`src/rtl/ram_arb_pkg.sv`:
```
// Shared types and constants for the two-port RAM arbiter.
// Tie policy is selected by RAM_ARB_RR_EN (see ram_arb_pick).
package ram_arb_pkg;

    localparam logic [1:0] ST_IDLE = 2'd0;
    localparam logic [1:0] ST_OWN0 = 2'd1;
    localparam logic [1:0] ST_OWN1 = 2'd2;

    localparam logic P0 = 1'b0;
    localparam logic P1 = 1'b1;

    typedef enum logic [1:0] {
        IDLE = ST_IDLE,
        OWN0 = ST_OWN0,
        OWN1 = ST_OWN1
    } state_t;

    // Hold counter width; never zero, even when MAX_HOLD is 1.
    function automatic int hold_width(input int max_hold);
        return (max_hold > 1) ? $clog2(max_hold) : 1;
    endfunction

endpackage

```
`src/rtl/ram_arb_pick.sv`:
```
// Combinational grant selection: lock retention, bounded hold, tie rule.
// RAM_ARB_RR_EN defined: round-robin ties; undefined: port 0 wins ties.
module ram_arb_pick
    import ram_arb_pkg::*;
#(
    parameter int MAX_HOLD = 4,
    parameter int HW       = hold_width(MAX_HOLD)
) (
    input  state_t        state,
    input  logic          req0,
    input  logic          req1,
    input  logic          lock0,
    input  logic          lock1,
    input  logic [HW-1:0] hold_cnt,
    input  logic          last_owner,
    output logic          gnt0,
    output logic          gnt1
);

    localparam logic [HW-1:0] HOLD_LIM = HW'(MAX_HOLD - 1);

    logic keep0;
    logic keep1;
    logic tie_to0;

    assign keep0 = (state == OWN0) && req0 && lock0;
    assign keep1 = (state == OWN1) && req1 && lock1;

`ifdef RAM_ARB_RR_EN
    assign tie_to0 = (last_owner == P1);
`else
    logic unused_last_owner;
    assign unused_last_owner = last_owner;
    assign tie_to0           = 1'b1;
`endif

    always_comb begin
        gnt0 = 1'b0;
        gnt1 = 1'b0;
        // An exhausted lock hands exactly one access to the waiting port.
        if (keep0) begin
            if (!req1 || (hold_cnt < HOLD_LIM)) gnt0 = 1'b1;
            else                                gnt1 = 1'b1;
        end else if (keep1) begin
            if (!req0 || (hold_cnt < HOLD_LIM)) gnt1 = 1'b1;
            else                                gnt0 = 1'b1;
        end else if (req0 && req1) begin
            gnt0 = tie_to0;
            gnt1 = !tie_to0;
        end else begin
            gnt0 = req0;
            gnt1 = req1;
        end
    end

endmodule

```
`src/rtl/ram_arbiter.sv`:
```
// Two-port arbiter in front of a single-port RAM: one access per cycle,
// registered read return, bounded bus lock. Tie policy: RAM_ARB_RR_EN.
module ram_arbiter
    import ram_arb_pkg::*;
#(
    parameter int D        = 8,
    parameter int A        = 8,
    parameter int MAX_HOLD = 4
) (
    input  logic         clk,
    input  logic         rst,

    input  logic         req0,
    input  logic         we0,
    input  logic         lock0,
    input  logic [A-1:0] addr0,
    input  logic [D-1:0] wdata0,
    output logic         ack0,
    output logic [D-1:0] rdata0,
    output logic         rvalid0,

    input  logic         req1,
    input  logic         we1,
    input  logic         lock1,
    input  logic [A-1:0] addr1,
    input  logic [D-1:0] wdata1,
    output logic         ack1,
    output logic [D-1:0] rdata1,
    output logic         rvalid1,

    output logic         ram_enable,
    output logic [A-1:0] ram_addr,
    output logic [D-1:0] ram_data_in,
    input  logic [D-1:0] ram_data_out
);

    localparam int              HW       = hold_width(MAX_HOLD);
    localparam logic [HW-1:0]   HOLD_LIM = HW'(MAX_HOLD - 1);

    state_t        state;
    state_t        state_nxt;
    logic          last_owner;
    logic [HW-1:0] hold_cnt;
    logic [HW-1:0] hold_nxt;
    logic          gnt0;
    logic          gnt1;

    ram_arb_pick #(
        .MAX_HOLD (MAX_HOLD),
        .HW       (HW)
    ) u_pick (
        .state      (state),
        .req0       (req0),
        .req1       (req1),
        .lock0      (lock0),
        .lock1      (lock1),
        .hold_cnt   (hold_cnt),
        .last_owner (last_owner),
        .gnt0       (gnt0),
        .gnt1       (gnt1)
    );

    // Reset gates grants combinationally so nothing reaches the RAM.
    assign ack0 = gnt0 & ~rst;
    assign ack1 = gnt1 & ~rst;

    always_comb begin
        ram_enable  = 1'b0;
        ram_addr    = '0;
        ram_data_in = '0;
        if (ack0) begin
            ram_enable  = we0;
            ram_addr    = addr0;
            ram_data_in = wdata0;
        end else if (ack1) begin
            ram_enable  = we1;
            ram_addr    = addr1;
            ram_data_in = wdata1;
        end
    end

    always_comb begin
        state_nxt = IDLE;
        hold_nxt  = '0;
        if (ack0) begin
            state_nxt = OWN0;
            if (state == OWN0 && lock0)
                hold_nxt = (hold_cnt == HOLD_LIM) ? hold_cnt : hold_cnt + 1'b1;
        end else if (ack1) begin
            state_nxt = OWN1;
            if (state == OWN1 && lock1)
                hold_nxt = (hold_cnt == HOLD_LIM) ? hold_cnt : hold_cnt + 1'b1;
        end
    end

    always_ff @(posedge clk or posedge rst) begin
        if (rst) begin
            state      <= IDLE;
            last_owner <= P1;
            hold_cnt   <= '0;
        end else begin
            state    <= state_nxt;
            hold_cnt <= hold_nxt;
            if (ack0)      last_owner <= P0;
            else if (ack1) last_owner <= P1;
        end
    end

    // Read return: capture at the grant edge, valid for the following cycle.
    always_ff @(posedge clk or posedge rst) begin
        if (rst) begin
            rvalid0 <= 1'b0;
            rvalid1 <= 1'b0;
            rdata0  <= '0;
            rdata1  <= '0;
        end else begin
            rvalid0 <= ack0 & ~we0;
            rvalid1 <= ack1 & ~we1;
            if (ack0 && !we0) rdata0 <= ram_data_out;
            if (ack1 && !we1) rdata1 <= ram_data_out;
        end
    end

endmodule

```
`config.mk`:
```
export PLATFORM = ihp-sg13g2
export DESIGN_NAME = ram_arbiter
export DESIGN_NICKNAME = d
export VERILOG_FILES = /design/src/rtl/ram_arb_pkg.sv /design/src/rtl/ram_arb_pick.sv /design/src/rtl/ram_arbiter.sv
export SDC_FILE = /design/constraint.sdc
export NUM_CORES = 1
export LEC_CHECK = 0
export ABC_AREA = 0
export CORE_MARGIN = 25
export CORE_UTILIZATION = 45
export DETAILED_ROUTE_END_ITERATION = 16
export DONT_BUFFER_PORTS = 1
export GPL_TIMING_DRIVEN = 0
export PLACE_DENSITY = 0.62
export SYNTH_ARGS = -nofsm -noshare
export SYNTH_HDL_FRONTEND = slang
export SYNTH_SLANG_ARGS = --single-unit
```
`constraint.sdc`:
```
create_clock -name clk -period 1.45 [get_ports clk]
set_clock_uncertainty 0.1 [all_clocks]
set_input_delay 0.0725 -clock clk [delete_from_list [all_inputs] [get_ports clk]]
set_output_delay 0.0725 -clock clk [all_outputs]
set_load 0.05 [all_outputs]
```
==> results.py, run 1 <==
metrics = {
    "final_layout": {
        "multi_input_area_um2": 861.8,
        "syn_to_final_growth_pct": 32.59,
        "drive_above_1_share_pct": 19.10,
        "nets": 226,
        "n_fill_cell": 241,
        "regArea_mm2": 0.001083,
        "finalCoreUtilization_pct": 61.54,
        "antenna_cells": 0,
    },
    "synthesis": {
        "synth_area_per_cell_um2": 17.46,
        "ys_ff_latch": 22,
        "synthTopCellsByCount": "inv_1 (25), dfrbpq_1 (22), o21ai_1 (20)",
        "synth_area_leaders": "dfrbpq_1 (49%), mux2_1 (14%), nand4_1 (8.5%)",
        "synthCells": 125,
        "synth.cell_area_mm2": 0.002183,
        "yosysMostFrequentCell": "inv_1",
        "synth_area_leader_cell": "dfrbpq_1",
        "synth.distinct_cells": 20,
        "synth_nets": 173,
        "synthFlopType": "dfrbpq_1",
        "synth-seq-area-share_pct": 49.38,
        "synth_warnings": 1,
        "synth_top_cell_area_share_pct": 49.38,
    },
    "sta": {
        "timing.final.ws_setup_ps": -210.5,
        "drv_fanout": 0,
        "final.min_clock_period_ps": 1661,
        "grt_setup_unrepaired": "yes",
        "period_share_pct": 114.5,
        "hold_viol_final": 0,
        "final-max-slew-violation-count": 0,
        "worstMarginPinSlew_ps": 592.7,
        "setup_viol": 18,
        "fmax_ghz": 0.6022,
        "slew_headroom_pct": 76.36,
    },
    "route": {
        "wl_per_cell_um": 34.98,
        "avgViaCountPerCell": 6.281,
        "drt-initial-drc-count": 32,
        "ant_nets": 0,
        "vias": 1118,
        "drc": 0,
        "route.metal4.wl_um": 136,
        "wl_metal3_um": 3126,
        "drt-metal2-wl_um": 2962,
        "drtPass1Iterations": 4,
        "wl_um": 6226,
    },
    "floorplanning": {
        "core_mm2": 0.004703,
        "core.rowCount": 18,
        "die_y_um": 119.6,
        "top_level_ports": 85,
        "dieWidth_um": 119.6,
        "nWellTaps": 0,
        "initial_core_util_pct": 46.41,
        "die_area_mm2": 0.01431,
    },
    "pwr": {
        "finalPower_mw": 1.564,
        "worst_ir_drop_vdd_mv": 3.087,
        "p_leak_nw": 136.0,
        "power_density_mw_per_mm2": 540.3,
    },
    "flow_run": {
        "maxCapViolCount": 0,
    },
    "place": {
        "post-place-ws_ps": -228.5,
        "dp_hpwl_um": 4813,
        "gp_congestion": 0.5972,
        "portBuffers": 0,
    },
    "setup_path": {
        "critPathSlowestCell": "o21ai_1",
        "critPathCaptureType": "output port",
        "slowest_delay_ps": 450,
        "worstSetupPathType": "flop to output port",
        "cp_top_family": "compound AO/OA/AOI/OAI gates",
        "cp.arrival_ps": 1490,
        "path_cells": "nand3b_1, buf_2, mux2_1, o21ai_1, buf_4, buf_8, buf_16, o21ai_1",
        "crit_required_ps": 1280,
        "startpoint_type": "flop",
        "critical_path_peak_fanout": 8,
        "cpMostUsedCell": "o21ai_1",
        "critPathBufInv": 4,
    },
    "clock_network": {
        "clock_sinks": 22,
        "clk_pin_slew_worst_paths_ps": 60,
        "clockBufferDepth": 2,
        "numCtsBuffers": 5,
        "cts_tree": "built",
        "clk-insertion-delay-late_ps": 190,
        "cts-htree-levels": 2,
        "cts_root_buf": "buf_2",
    },
    "global_route": {
        "grt_first_pass_wirelength_um": 9057,
        "grt_pass1_vias": 1155,
        "track_usage_pct": 6.052,
        "top_usage_layer": "Metal2",
        "use_metal2_pct": 13.97,
        "metal4_usage_pct": 0.1327,
        "grt_antenna_before_repair": 0,
        "grt_max_degree": 9,
        "overflow": 0,
        "grt_use_metal3_pct": 10.49,
    },
    "min_path": {
        "hold_class": "primary input to asynchronous set/reset pin",
    },
    "run_status": {
        "outcome": "complete, but fails checks",
        "violations": "setup timing",
    },
}
report_power, final:
part           internal [mW]  switching (mW)
Combinational          0.109           0.123
Clock                 0.0729           0.118
Sequential             0.936           0.205
Total                   1.12           0.446
per-layer routing:
metal	share of wire, %	vias up
Metal4	2.2	0
Metal3	50	24
Metal5	0	-
Metal1	-	554
Metal2	48	540
cells in the final DEF, fill, tap and decap left out:
cell type and n:
buf_2 11, and3_2 1, a21oi_2 1, inv_8 1, mux2_1 17, nor3_2 1
inv_1 26, a21oi_1 1, nand2_2 2, dlygate4sd3_1 9, and4_1 1, buf_1 26
nor2_2 1, and3_1 2, nand3b_1 2, dfrbpq_1 19, and2_1 1, nor3_1 1
o21ai_1 20, dfrbpq_2 3, nand4_1 17, nor2b_1 1, buf_16 3, buf_4 2
buf_8 8, nand3_1 1
stage by stage:
step | hold slack (ps) | setup TNS [ps] | cells | instance area (um2)
floorplan | 101.6 | 0 | 125 | 2183
global placement | 103.9 | 0 | 125 | 2183
detailed placement | 103.5 | -3067 | 139 | 2284
CTS | 26.81 | -1960 | 173 | 2700
global route | 37.42 | -5618 | 178 | 2894
finish | 40.92 | -3152 | 178 | 2894
registers in the layout (all words and copies together) (netlist names):
register,count
rdata1,8
rdata0,8
state,2
rvalid1,1
hold_cnt,2
rvalid0,1
area by class of cell:
type	count	area share, %
Multi-Input combinational cell	70	29.78
Buffer	6	4.765
Clock inverter	2	0.3762
Inverter	25	5.141
Clock buffer	5	1.567
Sequential cell	22	37.43
Timing Repair Buffer	48	20.94
cells by family after synthesis:
| kind of cell | after synthesis | synth area share (%) |
|---|---|---|
| buffers and inverters | 33 | 11.89 |
| AND/OR/NAND/NOR | 31 | 15.46 |
| multiplexers | 17 | 14.13 |
| AO/OA/AOI/OAI | 22 | 9.144 |
| flip-flops | 22 | 49.38 |
path summary, 6_finish.rpt:
check | start | cells past startpoint | slack [ps] | end
max in group asynchronous | rst | 4 | 730 | rdata1[7]
hold / removal | rst | 2 | 40 | rvalid1
setup reg to reg | state[0] | 8 | 30 | rdata0[7]
setup / recovery | state[0] | 8 | -210 | ram_addr[4]
min in group clk | req0 | 4 | 70 | hold_cnt[1]
hold reg to reg | hold_cnt[0] | 2 | 330 | hold_cnt[0]
repair_timing:
| action | CTS | global route |
|---|---|---|
| endpoints found under the setup margin | 29 | 36 |
| hold buffers | 9 | 0 |
| cloned | 0 | 0 |
| gates resized for setup | 19 | 24 |
| setup buffers | 19 | 14 |
| hold endpoints to repair | 17 | 0 |
| pin swaps | 8 | 15 |
Note: power is estimated with default switching activity, not from simulation.
==> run 2: changes to the inputs <==
--- a/config.mk
+++ b/config.mk
@@ -14,4 +14,5 @@
 export PLACE_DENSITY = 0.62
 export SYNTH_ARGS = -nofsm -noshare
 export SYNTH_HDL_FRONTEND = slang
+export SYNTH_HIERARCHICAL = 1
 export SYNTH_SLANG_ARGS = --single-unit
==> run 2 against run 1 <==
Effect of this change: the run still ends with setup timing unresolved; global-route usage shrank 0.37 points; setup slack gained 140 ps; core utilization grew 0.27 points; flip-flop and latch count unchanged; total power is 1.1% lower; critical path type unchanged; critical endpoint is now ram_enable; largest power group unchanged.
==> results.py, run 2 <==
metrics = {
    "setup_path": {
        "critPathBufInv": 2,
        "rrSetupSlack_ps": 60,
        "path_cells": "nor2b_2, nand4_1, and3_2, nor2b_2, buf_2, buf_8, and2_1, a21o_2",
        "r2r.worst_path.cells": 8,
        "critPathCaptureType": "output port",
        "critPathSlowestCell": "dfrbpq_2",
        "crit_required_ps": 1280,
        "cpMostUsedCell": "nor2b_2",
        "startpoint": "state[1]",
        "slowest_delay_ps": 220,
        "cp.arrival_ps": 1350,
        "cp-endpoint": "ram_enable",
        "crit_cells": 8,
        "startpoint_type": "flop",
        "critical_path_peak_fanout": 8,
        "worstSetupPathType": "flop to output port",
        "r2r-start": "state[1]",
        "cp_top_family": "simple AND/OR/NAND/NOR gates",
        "rr_endpoint": "rdata0[0]",
    },
    "place": {
        "dp_cells": 115,
        "post-place-ws_ps": -168.2,
        "dp_hpwl_um": 4600,
        "gp_congestion": 0.5520,
        "place_area_mm2": 0.002150,
        "portBuffers": 0,
    },
    "route": {
        "ant_nets": 0,
        "wl_um": 5699,
        "route.metal4.wl_um": 24,
        "vias": 842,
        "drt-initial-drc-count": 36,
        "drtPass1Iterations": 3,
        "wl_metal3_um": 2057,
        "wl_per_cell_um": 39.85,
        "avgViaCountPerCell": 5.888,
        "drc": 0,
        "drt-metal2-wl_um": 3618,
    },
    "sta": {
        "period_share_pct": 104.7,
        "setup_tns_ps": -910.2,
        "worstMarginPinSlew_ps": 256.5,
        "slew_headroom_pct": 89.77,
        "hold_viol_final": 0,
        "fmax_ghz": 0.6589,
        "final.min_clock_period_ps": 1518,
        "grt_setup_unrepaired": "yes",
        "final-max-slew-violation-count": 0,
        "timing.final.ws_setup_ps": -67.71,
        "setup_viol": 16,
        "drv_fanout": 0,
    },
    "pwr": {
        "power_density_mw_per_mm2": 579.7,
        "worst_ir_drop_vdd_mv": 7.528,
        "finalPower_mw": 1.547,
        "p_leak_nw": 125.5,
    },
    "global_route": {
        "grt_pass1_vias": 939,
        "overflow": 0,
        "track_usage_pct": 5.679,
        "grt_antenna_before_repair": 0,
        "grt_first_pass_wirelength_um": 8107,
        "grt_max_degree": 9,
    },
    "floorplanning": {
        "dieWidth_um": 117.9,
        "die_area_mm2": 0.01391,
        "top_level_ports": 85,
        "nWellTaps": 0,
        "core_mm2": 0.004318,
        "die_y_um": 117.9,
        "core.rowCount": 17,
        "initial_core_util_pct": 48.11,
    },
    "final_layout": {
        "antenna_cells": 0,
        "n_fill_cell": 222,
        "largestRegisters": "rdata0 x8, rdata1 x8",
        "nets": 191,
        "drive_above_1_share_pct": 31.47,
        "layout_common_cells": "dfrbpq_1 (19), and2_1 (17), a21o_2 (17)",
        "layout_commonest_cell": "dfrbpq_1",
        "stdcell_area_mm2": 0.002669,
        "finalNonFillerCells": 143,
        "syn_to_final_growth_pct": 28.47,
    },
    "synthesis": {
        "synth_warnings": 4,
        "synth_nets": 153,
        "synth_area_per_cell_um2": 19.79,
        "synth.cell_area_mm2": 0.002077,
        "synthCells": 105,
    },
    "clock_network": {
        "clockBufferDepth": 2,
        "clk_pin_slew_worst_paths_ps": 70,
        "numCtsBuffers": 5,
        "cts_tree": "built",
        "clock_sinks": 22,
        "cts-htree-levels": 2,
        "clk-insertion-delay-late_ps": 200,
        "cts_root_buf": "buf_2",
    },
    "flow_run": {
        "maxCapViolCount": 0,
    },
    "run_status": {
        "violations": "setup timing",
        "outcome": "complete, but fails checks",
    },
    "min_path": {
        "hold_class": "primary input to asynchronous set/reset pin",
    },
}
==> run 2: cell count changes in the layout (fill, tap and decap cells not counted), sizes merged, moves of 3 or more <==
| cell | previous run | this run |
|---|---|---|
| nand4 | 17 | 2 |
| and2 | 1 | 17 |
| inv | 27 | 9 |
| dlygate4sd3 | 9 | 13 |
| o21ai | 20 | 0 |
| a21o | 0 | 17 |
| a22oi | 0 | 3 |
| buf | 50 | 28 |
==> run 2: worst min path at each step <==
| stage | end | slack, ps | cells past startpoint |
|---|---|---|---|
| floorplan | hold_cnt[0] | 100 | 2 |
| global placement | rdata1[1] | 100 | 1 |
| detailed placement | rdata0[3] | 100 | 1 |
| CTS | rvalid1 | 0.2 | 3 |
| global route | hold_cnt[1] | 40 | 2 |
| finish | state[1] | 50 | 2 |
==> run 2: cell type report <==
| type | instances | area (um2) | share of cell area, % |
|---|---|---|---|
| flip-flops and latches | 22 | 1083 | 40.58 |
| clock buffers | 5 | 45.36 | 1.700 |
| multi-input cells | 71 | 927.2 | 34.74 |
| clock inverters | 2 | 10.89 | 0.4079 |
| repair buffers | 31 | 477.2 | 17.88 |
| inverters | 7 | 39.92 | 1.496 |
| plain buffers | 5 | 85.28 | 3.195 |
==> run 2: repair_timing <==
item,in CTS,in global routing
gates resized for setup,41,5
hold buffers,12,1
pin swaps,19,16
setup endpoints to repair,32,34
hold endpoints to repair,20,2
setup buffers,8,1
==> run 2: metal layers <==
metal   GRT usage (%)  up-vias  share of wire, %
Metal1              -      457                 -
Metal2          16.18      379                63
Metal3          7.582        6                36
Metal4              0        0              0.42
Metal5              0        -                 0
==> run 2: through the flow <==
step	hold slack [ps]	utilization (%)
4_1_cts	0.2032	60.67
3_5_place_dp	103.8	49.79
6_report	48.81	61.81
3_3_place_gp	103.1	48.11
2_1_floorplan	99.94	-
5_1_grt	35.58	61.81
==> run 2: power by group <==
part	internal, mW	switching [mW]
Clock	0.0730	0.125
Sequential	0.933	0.202
Combinational	0.114	0.0991
Total	1.12	0.426
==> run 3: changes to the inputs <==
==> constraint.sdc (replaced) <==
create_clock -name clk -period 1.45 [get_ports clk]
set_clock_uncertainty 0.1 [all_clocks]
set_input_delay 0 -clock clk [delete_from_list [all_inputs] [get_ports clk]]
set_output_delay 0 -clock clk [all_outputs]
set_load 0.05 [all_outputs]
==> run 3 against run 2 <==
Effect of this change: the flow still finishes with violations (setup timing); die area is the same; sequential share of layout area fell by 0.84 points; fmax increased by 0.80%; critical path type unchanged; largest cell class unchanged; largest power group unchanged; highest routed layer unchanged.
==> results.py, run 3 (same netlist as run 2, synthesis figures left out) <==
metrics = {
    "setup_path": {
        "r2r.worst_path.cells": 9,
        "critPathBufInv": 3,
        "cp.arrival_ps": 1410,
        "critPathSlowestCell": "dfrbpq_2",
        "cpMostUsedCell": "nor2b_2",
        "r2r-start": "state[1]",
        "critical_path_peak_fanout": 8,
        "critPathCaptureType": "output port",
        "rr_endpoint": "rdata0[0]",
        "startpoint_type": "flop",
        "startpoint": "state[1]",
        "slowest_delay_ps": 220,
        "path_cells": "nor2b_2, buf_1, nand4_1, and3_2, nor2b_2, buf_2, buf_8, and2_1, a21o_2",
        "cp-endpoint": "ram_enable",
        "cp_top_family": "simple AND/OR/NAND/NOR gates",
        "crit_cells": 9,
        "rrSetupSlack_ps": -10,
        "crit_required_ps": 1350,
        "worstSetupPathType": "flop to output port",
    },
    "floorplanning": {
        "dieWidth_um": 117.9,
        "top_level_ports": 85,
        "initial_core_util_pct": 48.11,
        "die_y_um": 117.9,
        "die_area_mm2": 0.01391,
        "nWellTaps": 0,
        "core.rowCount": 17,
        "core_mm2": 0.004318,
    },
    "clock_network": {
        "clk_pin_slew_worst_paths_ps": 70,
        "clockBufferDepth": 2,
        "cts_root_buf": "buf_2",
        "numCtsBuffers": 5,
        "clock_sinks": 22,
        "cts-htree-levels": 2,
        "clk-insertion-delay-late_ps": 200,
        "cts_tree": "built",
    },
    "final_layout": {
        "syn_to_final_growth_pct": 31.18,
        "regArea_mm2": 0.001083,
        "multi_input_area_um2": 923.5,
        "largestRegisters": "rdata0 x8, rdata1 x8",
        "finalCoreUtilization_pct": 63.11,
        "layout_common_cells": "dfrbpq_1 (19), and2_1 (17), a21o_2 (17), buf_1 (17), mux2_1 (16)",
        "n_fill_cell": 222,
        "nets": 200,
        "drive_above_1_share_pct": 30.26,
        "layout_commonest_cell": "dfrbpq_1",
        "antenna_cells": 0,
    },
    "pwr": {
        "power_density_mw_per_mm2": 568.7,
        "p_leak_nw": 122.3,
        "worst_ir_drop_vdd_mv": 7.526,
    },
    "global_route": {
        "grt_antenna_before_repair": 0,
        "track_usage_pct": 5.891,
        "overflow": 0,
        "grt_first_pass_wirelength_um": 8395,
        "grt_pass1_vias": 964,
        "grt_max_degree": 9,
    },
    "route": {
        "drt-initial-drc-count": 38,
        "drtPass1Iterations": 4,
        "wl_um": 6035,
        "drc": 0,
        "route.metal4.wl_um": 95,
        "vias": 912,
        "wl_metal3_um": 2117,
        "ant_nets": 0,
        "wl_per_cell_um": 39.70,
        "drt-metal2-wl_um": 3822,
        "avgViaCountPerCell": 6.000,
    },
    "sta": {
        "grt_setup_unrepaired": "yes",
        "fmax_ghz": 0.6641,
        "final-max-slew-violation-count": 0,
        "final.min_clock_period_ps": 1506,
        "hold_viol_final": 0,
        "worstMarginPinSlew_ps": 256.4,
        "period_share_pct": 103.8,
        "timing.final.ws_setup_ps": -55.72,
        "setup_viol": 21,
        "drv_fanout": 0,
        "slew_headroom_pct": 89.77,
    },
    "run_status": {
        "violations": "setup timing",
        "outcome": "complete, but fails checks",
    },
    "place": {
        "dp_hpwl_um": 4600,
        "portBuffers": 0,
        "post-place-ws_ps": -95.69,
        "gp_congestion": 0.5520,
    },
    "min_path": {
        "hold_class": "primary input to flop",
        "min_delay_path_depth": 3,
    },
    "flow_run": {
        "maxCapViolCount": 0,
    },
}
[run 3: routing by layer]
metal	share of wire (%)	global-route usage (%)
Metal4	1.6	0
Metal3	35	7.504
Metal5	0	0
Metal2	63	17.25
[run 3: worst register-to-register path, delay by kind of cell (launching register included)]
family / cells / stage delay [ps]
muxes: 1 / 170
DFF: 1 / 220
buffers and inverters: 3 / 300
and+or+nand+nor: 5 / 550
[run 3: layout make-up]
cell class                      count  share of cell area [%]
Sequential cell                    22                   39.75
Multi-Input combinational cell     71                   33.89
Timing Repair Buffer               40                   19.57
Buffer                              5                   3.129
Clock buffer                        5                   1.664
Inverter                            7                   1.598
Clock inverter                      2                  0.3995
[run 3: metrics by stage]
stage	hold WS (ps)	std cells	cell area (um2)	setup TNS, ps	power (mW)
after floorplan	27.44	105	2077	0	1.265
after detailed placement	31.32	115	2150	-1613	1.316
final	27.94	152	2725	-615.3	1.550
after global routing	6.932	152	2725	-2922	1.617
after CTS	-166.4	150	2622	-102.8	1.549
after global placement	30.55	105	2077	0	1.305
[run 3: how the worst min path moves through the flow]
stage / start / to / slack (ps)
final: req0 / state[0] / 30
after global routing: req0 / state[0] / 7
after CTS: lock0 / hold_cnt[1] / -170
after detailed placement: ram_data_out[3] / rdata0[3] / 30
after global placement: ram_data_out[1] / rdata1[1] / 30
after floorplan: lock0 / hold_cnt[0] / 30
[run 3: report_power, final]
part           switching (mW)  internal, mW
clock                   0.122        0.0730
sequential              0.202         0.933
combinational           0.102         0.117
total                   0.426          1.12
[run 3: timing repair]
action / CTS / global route
pin swaps: 7 / 22
gates resized for setup: 36 / 11
setup buffers: 17 / 4
hold buffers: 11 / 3
endpoints found under the hold margin: 24 / 3
cloned: 0 / 0
endpoints found under the setup margin: 31 / 34
